$ cat src/rtl/pkt_buf_pkg.sv
// Shared types for the router packet buffer: per-slot lifecycle state and
// the write-side FSM state.
package pkt_buf_pkg;

    // Lifecycle of one packet slot: allocated for writing, then readable,
    // then returned to the pool by an explicit release.
    typedef enum logic [1:0] {
        FREE      = 2'd0,
        FILLING   = 2'd1,
        COMMITTED = 2'd2
    } slot_state_t;

    // Write FSM: ALLOC opens a slot, FILL streams bytes into it.
    typedef enum logic {
        ALLOC = 1'b0,
        FILL  = 1'b1
    } wr_state_t;

endpackage : pkt_buf_pkg

$ cat src/rtl/pkt_buf_slot_alloc.sv
// Lowest-index FREE slot finder used by the write FSM to open the next slot.
module pkt_buf_slot_alloc
    import pkt_buf_pkg::*;
#(
    parameter int DEPTH  = 4,
    parameter int PTR_SZ = $clog2(DEPTH)
) (
    input  slot_state_t             slot_state [DEPTH],
    output logic                    found,
    output logic [PTR_SZ-1:0]       idx
);

    // Scan from the top down so the last hit written is the lowest index.
    always_comb begin
        // NOTE: every output gets a default before the loop; without it the
        // "no FREE slot" path would leave them unassigned and infer latches.
        found = 1'b0;
        idx   = '0;
        for (int i = DEPTH - 1; i >= 0; i--) begin
            if (slot_state[i] == FREE) begin
                found = 1'b1;
                idx   = PTR_SZ'(i);
            end
        end
    end

endmodule : pkt_buf_slot_alloc

$ cat src/rtl/router_packet_buffer.sv
// Slot-based packet store for the router input stage.
// One byte-serial write port fills slots, NRD independent read ports fetch
// bytes of committed slots with one cycle of latency, and a release port
// returns slots to the free pool.
// Optional feature macro: PKT_BUF_PARITY_EN adds an even-parity bit per
// stored byte and a per-port rd_perr output.
module router_packet_buffer
    import pkt_buf_pkg::*;
#(
    parameter int DEPTH     = 4,
    parameter int WIDTH     = 11,
    parameter int UWIDTH    = 8,
    parameter int NRD       = 3,
    parameter int PTR_SZ    = $clog2(DEPTH),
    parameter int PTR_IN_SZ = $clog2(WIDTH),
    parameter int LEN_SZ    = $clog2(WIDTH + 1)
) (
    input  logic                     clk,
    input  logic                     reset_n,
    // write port
    input  logic                     wr_valid,
    input  logic [UWIDTH-1:0]        wr_data,
    input  logic                     wr_last,
    output logic                     wr_ready,
    output logic [PTR_SZ-1:0]        wr_slot,
    output logic                     commit_vld,
    output logic [PTR_SZ-1:0]        commit_slot,
    output logic [LEN_SZ-1:0]        commit_len,
    output logic                     wr_trunc,
    // read ports
    input  logic [NRD-1:0]           rd_en,
    input  logic [NRD*PTR_SZ-1:0]    rd_slot,
    input  logic [NRD*PTR_IN_SZ-1:0] rd_idx,
    output logic [NRD*UWIDTH-1:0]    rd_data,
    output logic [NRD-1:0]           rd_valid,
`ifdef PKT_BUF_PARITY_EN
    output logic [NRD-1:0]           rd_perr,
`endif
    // release port and occupancy
    input  logic                     rel_en,
    input  logic [PTR_SZ-1:0]        rel_slot,
    output logic                     rel_err,
    output logic [PTR_SZ:0]          free_cnt,
    output logic                     full
);

`ifdef PKT_BUF_PARITY_EN
    localparam int MEM_W = UWIDTH + 1;
`else
    localparam int MEM_W = UWIDTH;
`endif
    localparam logic [PTR_IN_SZ-1:0] CNT_LAST = PTR_IN_SZ'(WIDTH - 1);

    wr_state_t              wr_state_q, wr_state_d;
    slot_state_t            slot_state_q [DEPTH];
    slot_state_t            slot_state_d [DEPTH];
    logic [LEN_SZ-1:0]      len_q [DEPTH];
    logic [LEN_SZ-1:0]      len_d [DEPTH];
    logic [PTR_SZ-1:0]      wr_slot_q, wr_slot_d;
    logic [PTR_IN_SZ-1:0]   cnt_q, cnt_d;
    logic                   commit_vld_q, commit_vld_d;
    logic [PTR_SZ-1:0]      commit_slot_q, commit_slot_d;
    logic [LEN_SZ-1:0]      commit_len_q, commit_len_d;
    logic                   wr_trunc_q, wr_trunc_d;
    logic                   rel_err_q, rel_err_d;

    logic [MEM_W-1:0]       mem_q [DEPTH][WIDTH];
    logic                   mem_we;
    logic [MEM_W-1:0]       mem_wdata;

    logic                   alloc_found;
    logic [PTR_SZ-1:0]      alloc_idx;
    logic                   last_byte;

    pkt_buf_slot_alloc #(
        .DEPTH  (DEPTH),
        .PTR_SZ (PTR_SZ)
    ) u_slot_alloc (
        .slot_state (slot_state_q),
        .found      (alloc_found),
        .idx        (alloc_idx)
    );

    // Write FSM, slot lifecycle, commit reporting and release handling.
    always_comb begin
        wr_state_d    = wr_state_q;
        slot_state_d  = slot_state_q;
        len_d         = len_q;
        wr_slot_d     = wr_slot_q;
        cnt_d         = cnt_q;
        commit_vld_d  = 1'b0;
        commit_slot_d = commit_slot_q;
        commit_len_d  = commit_len_q;
        wr_trunc_d    = 1'b0;
        rel_err_d     = 1'b0;
        wr_ready      = 1'b0;
        last_byte     = 1'b0;
        mem_we        = 1'b0;
`ifdef PKT_BUF_PARITY_EN
        mem_wdata     = {^wr_data, wr_data};
`else
        mem_wdata     = wr_data;
`endif

        case (wr_state_q)
            ALLOC: begin
                if (alloc_found) begin
                    slot_state_d[alloc_idx] = FILLING;
                    wr_slot_d               = alloc_idx;
                    cnt_d                   = '0;
                    wr_state_d              = FILL;
                end
            end
            FILL: begin
                wr_ready = 1'b1;
                if (wr_valid) begin
                    mem_we    = 1'b1;
                    last_byte = wr_last || (cnt_q == CNT_LAST);
                    if (last_byte) begin
                        slot_state_d[wr_slot_q] = COMMITTED;
                        len_d[wr_slot_q]        = LEN_SZ'(cnt_q) + LEN_SZ'(1);
                        commit_vld_d            = 1'b1;
                        commit_slot_d           = wr_slot_q;
                        commit_len_d            = LEN_SZ'(cnt_q) + LEN_SZ'(1);
                        wr_trunc_d              = (cnt_q == CNT_LAST) && !wr_last;
                        wr_state_d              = ALLOC;
                    end else begin
                        cnt_d = cnt_q + PTR_IN_SZ'(1);
                    end
                end
            end
            default: wr_state_d = ALLOC;
        endcase

        // Only COMMITTED slots can be released, so a release never collides
        // with the allocate (FREE) or commit (FILLING) updates above.
        if (rel_en) begin
            if (slot_state_q[rel_slot] == COMMITTED) begin
                slot_state_d[rel_slot] = FREE;
            end else begin
                rel_err_d = 1'b1;
            end
        end
    end

    // Control state registers with synchronous active-low reset.
    always_ff @(posedge clk) begin
        // NOTE: state registers use non-blocking assignments so every flop
        // samples its _d value from before this edge, independent of order.
        if (!reset_n) begin
            wr_state_q    <= ALLOC;
            wr_slot_q     <= '0;
            cnt_q         <= '0;
            commit_vld_q  <= 1'b0;
            commit_slot_q <= '0;
            commit_len_q  <= '0;
            wr_trunc_q    <= 1'b0;
            rel_err_q     <= 1'b0;
            for (int i = 0; i < DEPTH; i++) begin
                slot_state_q[i] <= FREE;
                len_q[i]        <= '0;
            end
        end else begin
            wr_state_q    <= wr_state_d;
            wr_slot_q     <= wr_slot_d;
            cnt_q         <= cnt_d;
            commit_vld_q  <= commit_vld_d;
            commit_slot_q <= commit_slot_d;
            commit_len_q  <= commit_len_d;
            wr_trunc_q    <= wr_trunc_d;
            rel_err_q     <= rel_err_d;
            slot_state_q  <= slot_state_d;
            len_q         <= len_d;
        end
    end

    // Packet byte storage, written one byte per accepted write beat.
    always_ff @(posedge clk) begin
        // NOTE: the storage array has no reset; slot state and length gate
        // every read, so stale bytes are never visible after reset.
        if (mem_we) begin
            mem_q[wr_slot_q][cnt_q] <= mem_wdata;
        end
    end

    // Occupancy: count of FREE slots straight from the slot state registers,
    // so commit and release in the same cycle net out automatically.
    always_comb begin
        free_cnt = '0;
        for (int i = 0; i < DEPTH; i++) begin
            if (slot_state_q[i] == FREE) begin
                free_cnt = free_cnt + (PTR_SZ + 1)'(1);
            end
        end
    end

    assign full        = (free_cnt == '0);
    assign wr_slot     = wr_slot_q;
    assign commit_vld  = commit_vld_q;
    assign commit_slot = commit_slot_q;
    assign commit_len  = commit_len_q;
    assign wr_trunc    = wr_trunc_q;
    assign rel_err     = rel_err_q;

    // Independent read ports, each with a registered data/valid pair.
    for (genvar p = 0; p < NRD; p++) begin : g_rd
        logic [PTR_SZ-1:0]    slot;
        logic [PTR_IN_SZ-1:0] idx;
        logic [MEM_W-1:0]     word;
        logic                 hit;
        logic [UWIDTH-1:0]    data_q, data_d;
        logic                 valid_q, valid_d;

        assign slot = rd_slot[p*PTR_SZ +: PTR_SZ];
        assign idx  = rd_idx[p*PTR_IN_SZ +: PTR_IN_SZ];

        // Hit check against pre-edge slot state; data holds when idle.
        always_comb begin
            word    = mem_q[slot][idx];
            hit     = rd_en[p] && (slot_state_q[slot] == COMMITTED) &&
                      (LEN_SZ'(idx) < len_q[slot]);
            valid_d = hit;
            data_d  = data_q;
            if (rd_en[p]) begin
                data_d = hit ? word[UWIDTH-1:0] : '0;
            end
        end

        // Read output registers.
        always_ff @(posedge clk) begin
            if (!reset_n) begin
                data_q  <= '0;
                valid_q <= 1'b0;
            end else begin
                data_q  <= data_d;
                valid_q <= valid_d;
            end
        end

        assign rd_data[p*UWIDTH +: UWIDTH] = data_q;
        assign rd_valid[p]                 = valid_q;

`ifdef PKT_BUF_PARITY_EN
        logic perr_q, perr_d;

        // Even parity over data plus stored parity bit must reduce to zero.
        always_comb begin
            perr_d = hit && (^word);
        end

        // Parity error register, aligned with rd_valid.
        always_ff @(posedge clk) begin
            if (!reset_n) begin
                perr_q <= 1'b0;
            end else begin
                perr_q <= perr_d;
            end
        end

        assign rd_perr[p] = perr_q;
`endif
    end

endmodule : router_packet_buffer

$ cat config.mk
export PLATFORM = asap7
export DESIGN_NAME = router_packet_buffer
export DESIGN_NICKNAME = d
export VERILOG_FILES = /design/src/rtl/pkt_buf_pkg.sv /design/src/rtl/pkt_buf_slot_alloc.sv /design/src/rtl/router_packet_buffer.sv
export SDC_FILE = /design/constraint.sdc
export NUM_CORES = 1
export LEC_CHECK = 0
export BUFFER_PORTS_ARGS = -buffer_cell BUFx2_ASAP7_75t_R
export CELL_PAD_IN_SITES_DETAIL_PLACEMENT = 2
export CELL_PAD_IN_SITES_GLOBAL_PLACEMENT = 2
export CORE_UTILIZATION = 41
export CORNER = BC
export DETAILED_ROUTE_END_ITERATION = 16
export PLACE_DENSITY_LB_ADDON = 0.1
export SETUP_SLACK_MARGIN = 10.0
export SLEW_MARGIN = 20
export SYNTH_ARGS = -nofsm -noshare
export SYNTH_HDL_FRONTEND = slang
export SYNTH_SLANG_ARGS = --single-unit
$ cat constraint.sdc
# times in ps, capacitances in fF
create_clock -name clk -period 270 [get_ports clk]
set_clock_uncertainty 5 [all_clocks]
set_input_delay 54 -clock clk [delete_from_list [all_inputs] [get_ports clk]]
set_output_delay 54 -clock clk [all_outputs]
set_load 2 [all_outputs]
==> summary.md, run 1 <==
| Metric | Value |
|---|---|
| Final Cycle Share | `111%` |
| P per Cell Area | `13800 mW/mm²` |
| Unrepaired setup endpoints after global routing | `yes` |
| Core Rows | `116` |
| Initial core utilization | `41.3%` |
| Post-DP HPWL | `11.2 mm` |
| Drt wl/cell | `3.86 µm` |
| Vias/cell | `8.96` |
| Peak VDD IR | `0.00710 V` |
| Die ar. | `0.00112 mm²` |
| Synth area leader | `DFFHQNx1` |
| Ports | `79` |
| WL final | `15.0 mm` |
| CP endpoint kind | `primary output` |
| Post-DP Area | `419 µm²` |
| CP Max Fanout | `2` |
| Warnings, synthesis | `1` |
| Layout cell share with drive strength beyond 1 | `33.4%` |
| M4 wire length | `1.39 mm` |
| Final Cell Area | `433 µm²` |
| Worst path arrival time | `241 ps` |
| Mapped cell area | `406 µm²` |
| Critical Path Source Type | `flip-flop` |
| Hold Fails Final Rpt | `0` |
| Violated checks | `negative setup slack` |
| CTS Buf Count | `26` |
| Final GP Congestion | `0.632` |
| Peak Freq | `3340 MHz` |
| Nets | `3614` |
| Status | `complete, but fails checks` |
| Clock latency on the worst-skew pair | `81 ps` |
| Post-synth top area share | `30.1%` |
| Vias in the first global route | `30791` |
| Pleak | `292 nW` |
| Top post-synthesis cells by area | `DFFHQNx1, OA211x2, NAND2x1` |
| Period minus WS final | `300 ps` |
| Mapped Cells | `3559` |
| #FFs+latches synth | `419` |
| Clock buffer depth | `3` |
| Crit path required time | `211 ps` |
| Max-cap viol count | `0` |
| Crit Path Category | `reg2out` |
| H-tree depth | `1` |
| N_diodes | `0` |
| Worst-Margin Slew | `151 ps` |
| Most frequent cells in the layout | `OA211x2, NAND2x1, AO21x1, DFFHQNx1, NOR2x1` |
| Avg Inst Size Synth | `0.114 µm²` |
| Worst R2R Setup Slack | `14 ps` |
| DR pass1 iterations | `4` |
| 1st-iter DRT viols | `1008` |
| Die H | `33.5 µm` |
| Die Wd | `33.5 µm` |
| Final Max Slew Viols | `0` |
| Largest net degree at the start of global routing | `39` |
| First-pass GRT wire length | `20.8 mm` |
| Clock sinks | `419` |
| Total GRT Usage | `15.5%` |
| Core Area | `984 µm²` |
| Congestion Overflow GR | `0` |
| Final setup fails | `3` |
| Port bufs | `78` |
| Distinct cell type count after synthesis | `45` |
| Relative slew slack | `52.7%` |
| Post-route ant nets | `0` |
| Syn-to-layout area delta | `6.54%` |
| M2 Wirelength | `5.89 mm` |
| Routed vias | `34827` |
| Sequential cell area fraction in the yosys report | `30.1%` |
| Residual DRC | `0` |
| TritonCTS clock tree | `done` |
| Hold Slack | `6.76 ps` |
| Final worst setup slack | `-29.6 ps` |
| Synthesized Nets | `3595` |
| M3 wire length | `7.37 mm` |
| HP Class | `in2reg` |
| CTS Root Cell | `BUFx8` |
| Clock transition at the registers of the reported paths | `17 ps` |
| Max layer used | `M5` |
| Most common cell after layout, fill and taps aside | `OA211x2` |
-- logic make-up (layout without fill, tap and decap cells) --
family,Yosys count,count (layout),share of synthesized area (%)
XOR/XNOR,7,7,0.276
adder cells (fa/ha/maj),3,3,0.0969
AO/OA/AOI/OAI,1171,1171,30.7
buffers and inverters,655,694,10.2
AND/OR/NAND/NOR,1304,1304,28.6
flip-flops,419,419,30.1
-- power breakdown --
group / switching [W] / internal [W]
combinational: 0.000647 / 0.000605
clock: 0.000997 / 0.00112
sequential: 0.000122 / 0.00249
-- synth_stat cells (all sizes together) --
master / count
AND2: 77
AND3: 110
AND4: 26
AND5: 2
AO21: 438
AO211: 6
AO221: 9
AO32: 13
AO33: 1
AOI21: 2
AOI211: 2
AOI22: 9
BUF: 348
DFFHQN: 419
INV: 307
MAJ: 3
NAND2: 534
NAND3: 1
NOR2: 374
NOR3: 1
OA21: 92
OA211: 560
OA22: 10
OA33: 17
OAI21: 5
OAI22: 7
OR2: 22
OR3: 99
OR4: 48
OR5: 10
XNOR2: 5
XOR2: 2
-- per-layer routing --
layer  up-vias  global-route usage (%)
M1       12339                       -
M2       20152                    37.1
M3        2126                    32.5
M4         210                    2.77
M5           0                    2.57
M6           0                       0
M7           -                       0
-- worst paths after layout --
check                  startpoint                end  cells after the start
hold / removal             rel_en            rel_err                      3
setup reg to reg  slot_state_q[3]  g_rd[2].data_q[1]                      9
hold reg to reg      mem_q[1][44]       mem_q[1][44]                      2
setup / recovery  slot_state_q[7]        free_cnt[1]                      6
-- cell type report --
type | instances | area (µm²)
timing repair buffer | 339 | 33.4
sequential | 419 | 122
clock buffer | 34 | 10.1
multi-input combinational | 2485 | 243
tap | 291 | 8.49
fill | 6438 | 552
inverter | 307 | 13.5
clock inverter | 14 | 2.36
-- worst max-delay path: stages (launching register included) --
cell and delay (ps):
DFFHQNx2 45, AND2x4 17, XNOR2x2 25, XNOR2x2 22, AND2x4 14, XNOR2x2 24, BUFx3 14
-- metrics by stage --
step                instances  setup slack, ps  utilization (%)  setup TNS (ps)  power, W
detailed placement       3826            -16.4             42.5            -244   0.00392
global placement         3826            -15.6             42.5            -206   0.00390
global route             3889            -36.1             44.0           -84.3   0.00610
floorplan                3559             16.5                -               0   0.00365
CTS                      3887            -42.0             43.9           -95.9   0.00598
finish                   3889            -29.6             44.0           -62.2   0.00599
-- repair_timing --
action	in CTS	in global routing
pin swaps	3	7
gates resized for setup	8	3
setup buffers	8	2
endpoints found under the hold margin	4	0
setup endpoints to repair	4	4
hold buffers	5	0
-- flip-flops by register name, summed over array words and instances (netlist names) --
| register | cells |
|---|---|
| cnt_q | 4 |
| commit_len | 4 |
| commit_slot | 2 |
| commit_vld | 1 |
| g_rd.data_q | 24 |
| g_rd.valid_q | 3 |
| len_q | 16 |
| mem_q | 352 |
| rel_err | 1 |
| slot_state_q | 8 |
| wr_slot | 2 |
| wr_state_q | 1 |
| wr_trunc | 1 |
Power figures use the tool's default switching activity.
==> run 2, diff against run 1 <==
ABC_AREA = 1   (was not set)
==> run 2 against run 1 <==
  * The run still ends with negative setup slack unresolved
  * Routed wire length increased by 9.7%
  * Design area increased by 11%
  * Via count increased by 7.9%
  * Sequential power decreased by 5%
  * Critical endpoint unchanged
  * Largest cell class unchanged
==> summary.md, run 2 <==
| Metric | Value |
|---|---|
| Status | `complete, but fails checks (unchanged)` |
| Violated checks | `negative setup slack (unchanged)` |
| P per Cell Area | `12500 mW/mm² (was 13800 mW/mm²)` |
| Distinct cell type count after synthesis | `36 (was 45)` |
| Initial core utilization | `41.4% (was 41.3%)` |
| Hold Fails Final Rpt | `0 (unchanged)` |
| CTS Root Cell | `BUFx8 (unchanged)` |
| Synth area leader | `DFFHQNx1 (unchanged)` |
| M2 Wirelength | `6.48 mm (was 5.89 mm)` |
| Min-Delay Startpoint | `wr_data[3] (was rel_en)` |
| Max reg flops | `352 (unchanged)` |
| Worst-Margin Slew | `132 ps (was 151 ps)` |
| Max-cap viol count | `0 (unchanged)` |
| Final GP Congestion | `0.633 (was 0.632)` |
| M4 wire length | `1.47 mm (was 1.39 mm)` |
| Worst path arrival time | `246 ps (was 241 ps)` |
| Largest net degree at the start of global routing | `42 (was 39)` |
| Syn-to-layout area delta | `5.96% (was 6.54%)` |
| Sequential cell area fraction in the yosys report | `27.0% (was 30.1%)` |
| Final worst setup slack | `-35.3 ps (was -29.6 ps)` |
| Routed vias | `37593 (was 34827)` |
| XOR/XNOR Fraction of Synth Area | `0.177% (was 0.276%)` |
| Clock buffer depth | `3 (unchanged)` |
| Die ar. | `0.00124 mm² (was 0.00112 mm²)` |
| Mapped cell area | `452 µm² (was 406 µm²)` |
| CP endpoint kind | `primary output (unchanged)` |
| Clock transition at the registers of the reported paths | `14 ps (was 17 ps)` |
| 1st-iter DRT viols | `552 (was 1008)` |
| Critical-path cell list | `AND2x2 > INVx3 > AND2x4 > NOR2x2 > XOR2x2 > NOR2x1 > XOR2x2 > BUFx3 (was AND2x4 > XNOR2x2 > XNOR2x2 > AND2x4 > XNOR2x2 > BUFx3)` |
| Crit-path most repeated cell | `XOR2x2 (was XNOR2x2)` |
| Final Max Slew Viols | `0 (unchanged)` |
| Post-DP HPWL | `12.2 mm (was 11.2 mm)` |
| Final Cycle Share | `113% (was 111%)` |
| CTS Buf Count | `26 (unchanged)` |
| Ports | `79 (unchanged)` |
| WP buf/inv | `2 (was 1)` |
| Congestion Overflow GR | `0 (unchanged)` |
| Layout cell share with drive strength beyond 1 | `20.2% (was 33.4%)` |
| TritonCTS clock tree | `done (unchanged)` |
| Avg Inst Size Synth | `0.112 µm² (was 0.114 µm²)` |
| Relative slew slack | `58.7% (was 52.7%)` |
| Peak Freq | `3280 MHz (was 3340 MHz)` |
| Cell family with most CP delay | `simple AND/OR/NAND/NOR gates (was XOR/XNOR gates)` |
| N_diodes | `0 (unchanged)` |
| Post-synth top cells | `AO21x1, NOR2x1, NAND2x1 (was OA211x2, NAND2x1, AO21x1)` |
| #FFs+latches synth | `419 (unchanged)` |
| Total power | `0.00599 W (about the same)` |
| Residual DRC | `0 (unchanged)` |
| Die Wd | `35.2 µm (was 33.5 µm)` |
| R2R depth | `8 (was 9)` |
| Post-route ant nets | `0 (unchanged)` |
| Clock sinks | `419 (unchanged)` |
| Clock latency on the worst-skew pair | `81 ps (about the same)` |
| Most frequent cells in the layout | `AO21x1, NOR2x1, NAND2x1, DFFHQNx1, INVx1 (was OA211x2, NAND2x1, AO21x1, DFFHQNx1, NOR2x1)` |
| Largest family of logic cells by synthesized area | `compound AO/OA/AOI/OAI gates (unchanged)` |
| Finished Layout Cells | `4372 (was 3889)` |
| WL final | `16.5 mm (was 15.0 mm)` |
| Worst R2R Setup Slack | `25 ps (was 14 ps)` |
| Top post-synthesis cells by area | `DFFHQNx1, AO21x1, NOR2x1 (was DFFHQNx1, OA211x2, NAND2x1)` |
| Crit-path slowest cell | `DFFHQNx1 (was DFFHQNx2)` |
| Most common cell after layout, fill and taps aside | `AO21x1 (was OA211x2)` |
| Post-Place Cells | `4294 (was 3826)` |
| Final setup fails | `3 (unchanged)` |
| Most common cell in the netlist | `AO21x1 (was OA211x2)` |
| H-tree depth | `1 (unchanged)` |
| Fraction of the mapped netlist area in adder cells | `0% (was 0.0969%)` |
| Core Area | `0.00109 mm² (was 984 µm²)` |
| Crit path required time | `211 ps (about the same)` |
| Port bufs | `78 (unchanged)` |
| R2r startpoint | `cnt_q[2] (was slot_state_q[3])` |
| Max incr delay on CP | `39 ps (was 45 ps)` |
| Pleak | `297 nW (was 292 nW)` |
| Async S/R FF share, synth | `0% (unchanged)` |
| Setup TNS | `-86.5 ps (was -62.2 ps)` |
| Worst r2r dst | `slot_state_q[7] (was g_rd[2].data_q[1])` |
| Critical Path Source Type | `flip-flop (unchanged)` |
| HP Class | `in2reg (unchanged)` |
| Drt wl/cell | `3.77 µm (was 3.86 µm)` |
| Vias/cell | `8.60 (was 8.96)` |
| Warnings, synthesis | `1 (unchanged)` |
| Biggest regs | `mem_q: 352 flops, g_rd.data_q: 24 flops, len_q: 16 flops (unchanged)` |
| Post-synthesis simple-gate area fraction | `22.8% (was 28.6%)` |
| Post-synthesis compound-gate area fraction | `39.9% (was 30.7%)` |
| Most flop-heavy register | `mem_q (unchanged)` |
| Nets | `4082 (was 3614)` |
| DR pass1 iterations | `4 (unchanged)` |
| Total GRT Usage | `15.6% (was 15.5%)` |
| Period minus WS final | `305 ps (was 300 ps)` |
| Crit Path Category | `reg2out (unchanged)` |
| CP Max Fanout | `3 (was 2)` |
| M3 wire length | `8.26 mm (was 7.37 mm)` |
| Unrepaired setup endpoints after global routing | `yes (unchanged)` |
| Core Rows | `122 (was 116)` |
| Die H | `35.2 µm (was 33.5 µm)` |
| Mapped Cells | `4020 (was 3559)` |
| Synthesized Nets | `4056 (was 3595)` |
| Post-synth top area share | `27.0% (was 30.1%)` |
| Hold endpoint | `mem_q[0][27] (was rel_err)` |
| Peak VDD IR | `0.00595 V (was 0.00710 V)` |
| Vias in the first global route | `33449 (was 30791)` |
| First-pass GRT wire length | `22.9 mm (was 20.8 mm)` |
| WHS Path Cells | `2 (was 3)` |
| Top_reg_cell synth | `DFFHQNx1 (unchanged)` |
run 2: cell types whose count changed in the layout (fill, tap and decap cells not counted), moves of 40 or more:
cell,delta
INVx1,+115
AND3x1,-93
NAND2x2,+44
AO21x1,+229
AOI211x1,+65
OA21x2,+216
OAI21x1,+314
NOR2x1,+176
OA211x2,-551
AOI21x1,+310
AND2x2,-40
OR4x1,-46
OR3x1,-94
NAND2x1,-100
run 2: power by group:
part	total, W	internal, W	switching [W]
Combinational	0.00135	0.000491	0.000863
Clock	0.00216	0.00120	0.000957
Sequential	0.00248	0.00244	0.0000332
run 2: layout make-up:
type	instances	area, µm²
clock buffer	44	11.4
clock inverter	4	0.379
fill	7232	613
inverter	446	20.1
multi-input combinational	2836	284
sequential	419	122
tap	306	8.92
timing repair buffer	317	31.3
run 2: metrics by stage:
stage | util (%) | setup WS [ps] | cell area [µm²] | hold WS [ps]
after global routing | 43.8 | -48.4 | 479 | 1.79
after global placement | 42.5 | 7.93 | 464 | 37.1
after floorplan | - | 45.5 | 452 | 33.1
after CTS | 43.8 | -46.6 | 479 | 1.34
after detailed placement | 42.5 | 7.53 | 464 | 37.8
final | 43.8 | -35.3 | 479 | 6.69
run 2: cells by family (layout without fill, tap and decap cells):
logic type / after synthesis / count (layout)
AO/OA/AOI/OAI: 1712 / 1712
XOR/XNOR: 5 / 5
buffers and inverters: 765 / 811
flip-flops: 419 / 419
AND/OR/NAND/NOR: 1119 / 1119
run 2: worst max path at each step:
| stage | to | slack, ps | cells past startpoint | startpoint |
|---|---|---|---|---|
| 2_1_floorplan | free_cnt[1] | 46 | 7 | slot_state_q[7] |
| 3_3_place_gp | g_rd[0].data_q[0] | 8 | 10 | rd_slot[0] |
| 5_1_grt | free_cnt[1] | -48 | 8 | slot_state_q[7] |
| 3_5_place_dp | g_rd[0].data_q[0] | 8 | 10 | rd_slot[0] |
| 6_report | free_cnt[1] | -35 | 8 | slot_state_q[7] |
| 4_1_cts | free_cnt[1] | -47 | 8 | slot_state_q[7] |
run 2: timing repair:
| action | CTS | global route |
|---|---|---|
| gates resized for setup | 10 | 1 |
| pin swaps | 4 | 4 |
| endpoints found under the hold margin | 17 | 0 |
| hold buffers | 21 | 0 |
| endpoints found under the setup margin | 4 | 4 |
| setup buffers | 9 | 0 |
run 2: metal layers:
metal  global-route usage, %  share of wire, %  vias to the layer above
M2                      37.3                39                    22088
M5                      1.63               1.5                        0
M1                         -                 -                    13230
M3                      33.3                50                     2111
M4                      2.74               8.9                      164
M6                         0                 0                        0
M7                         0                 0                        -
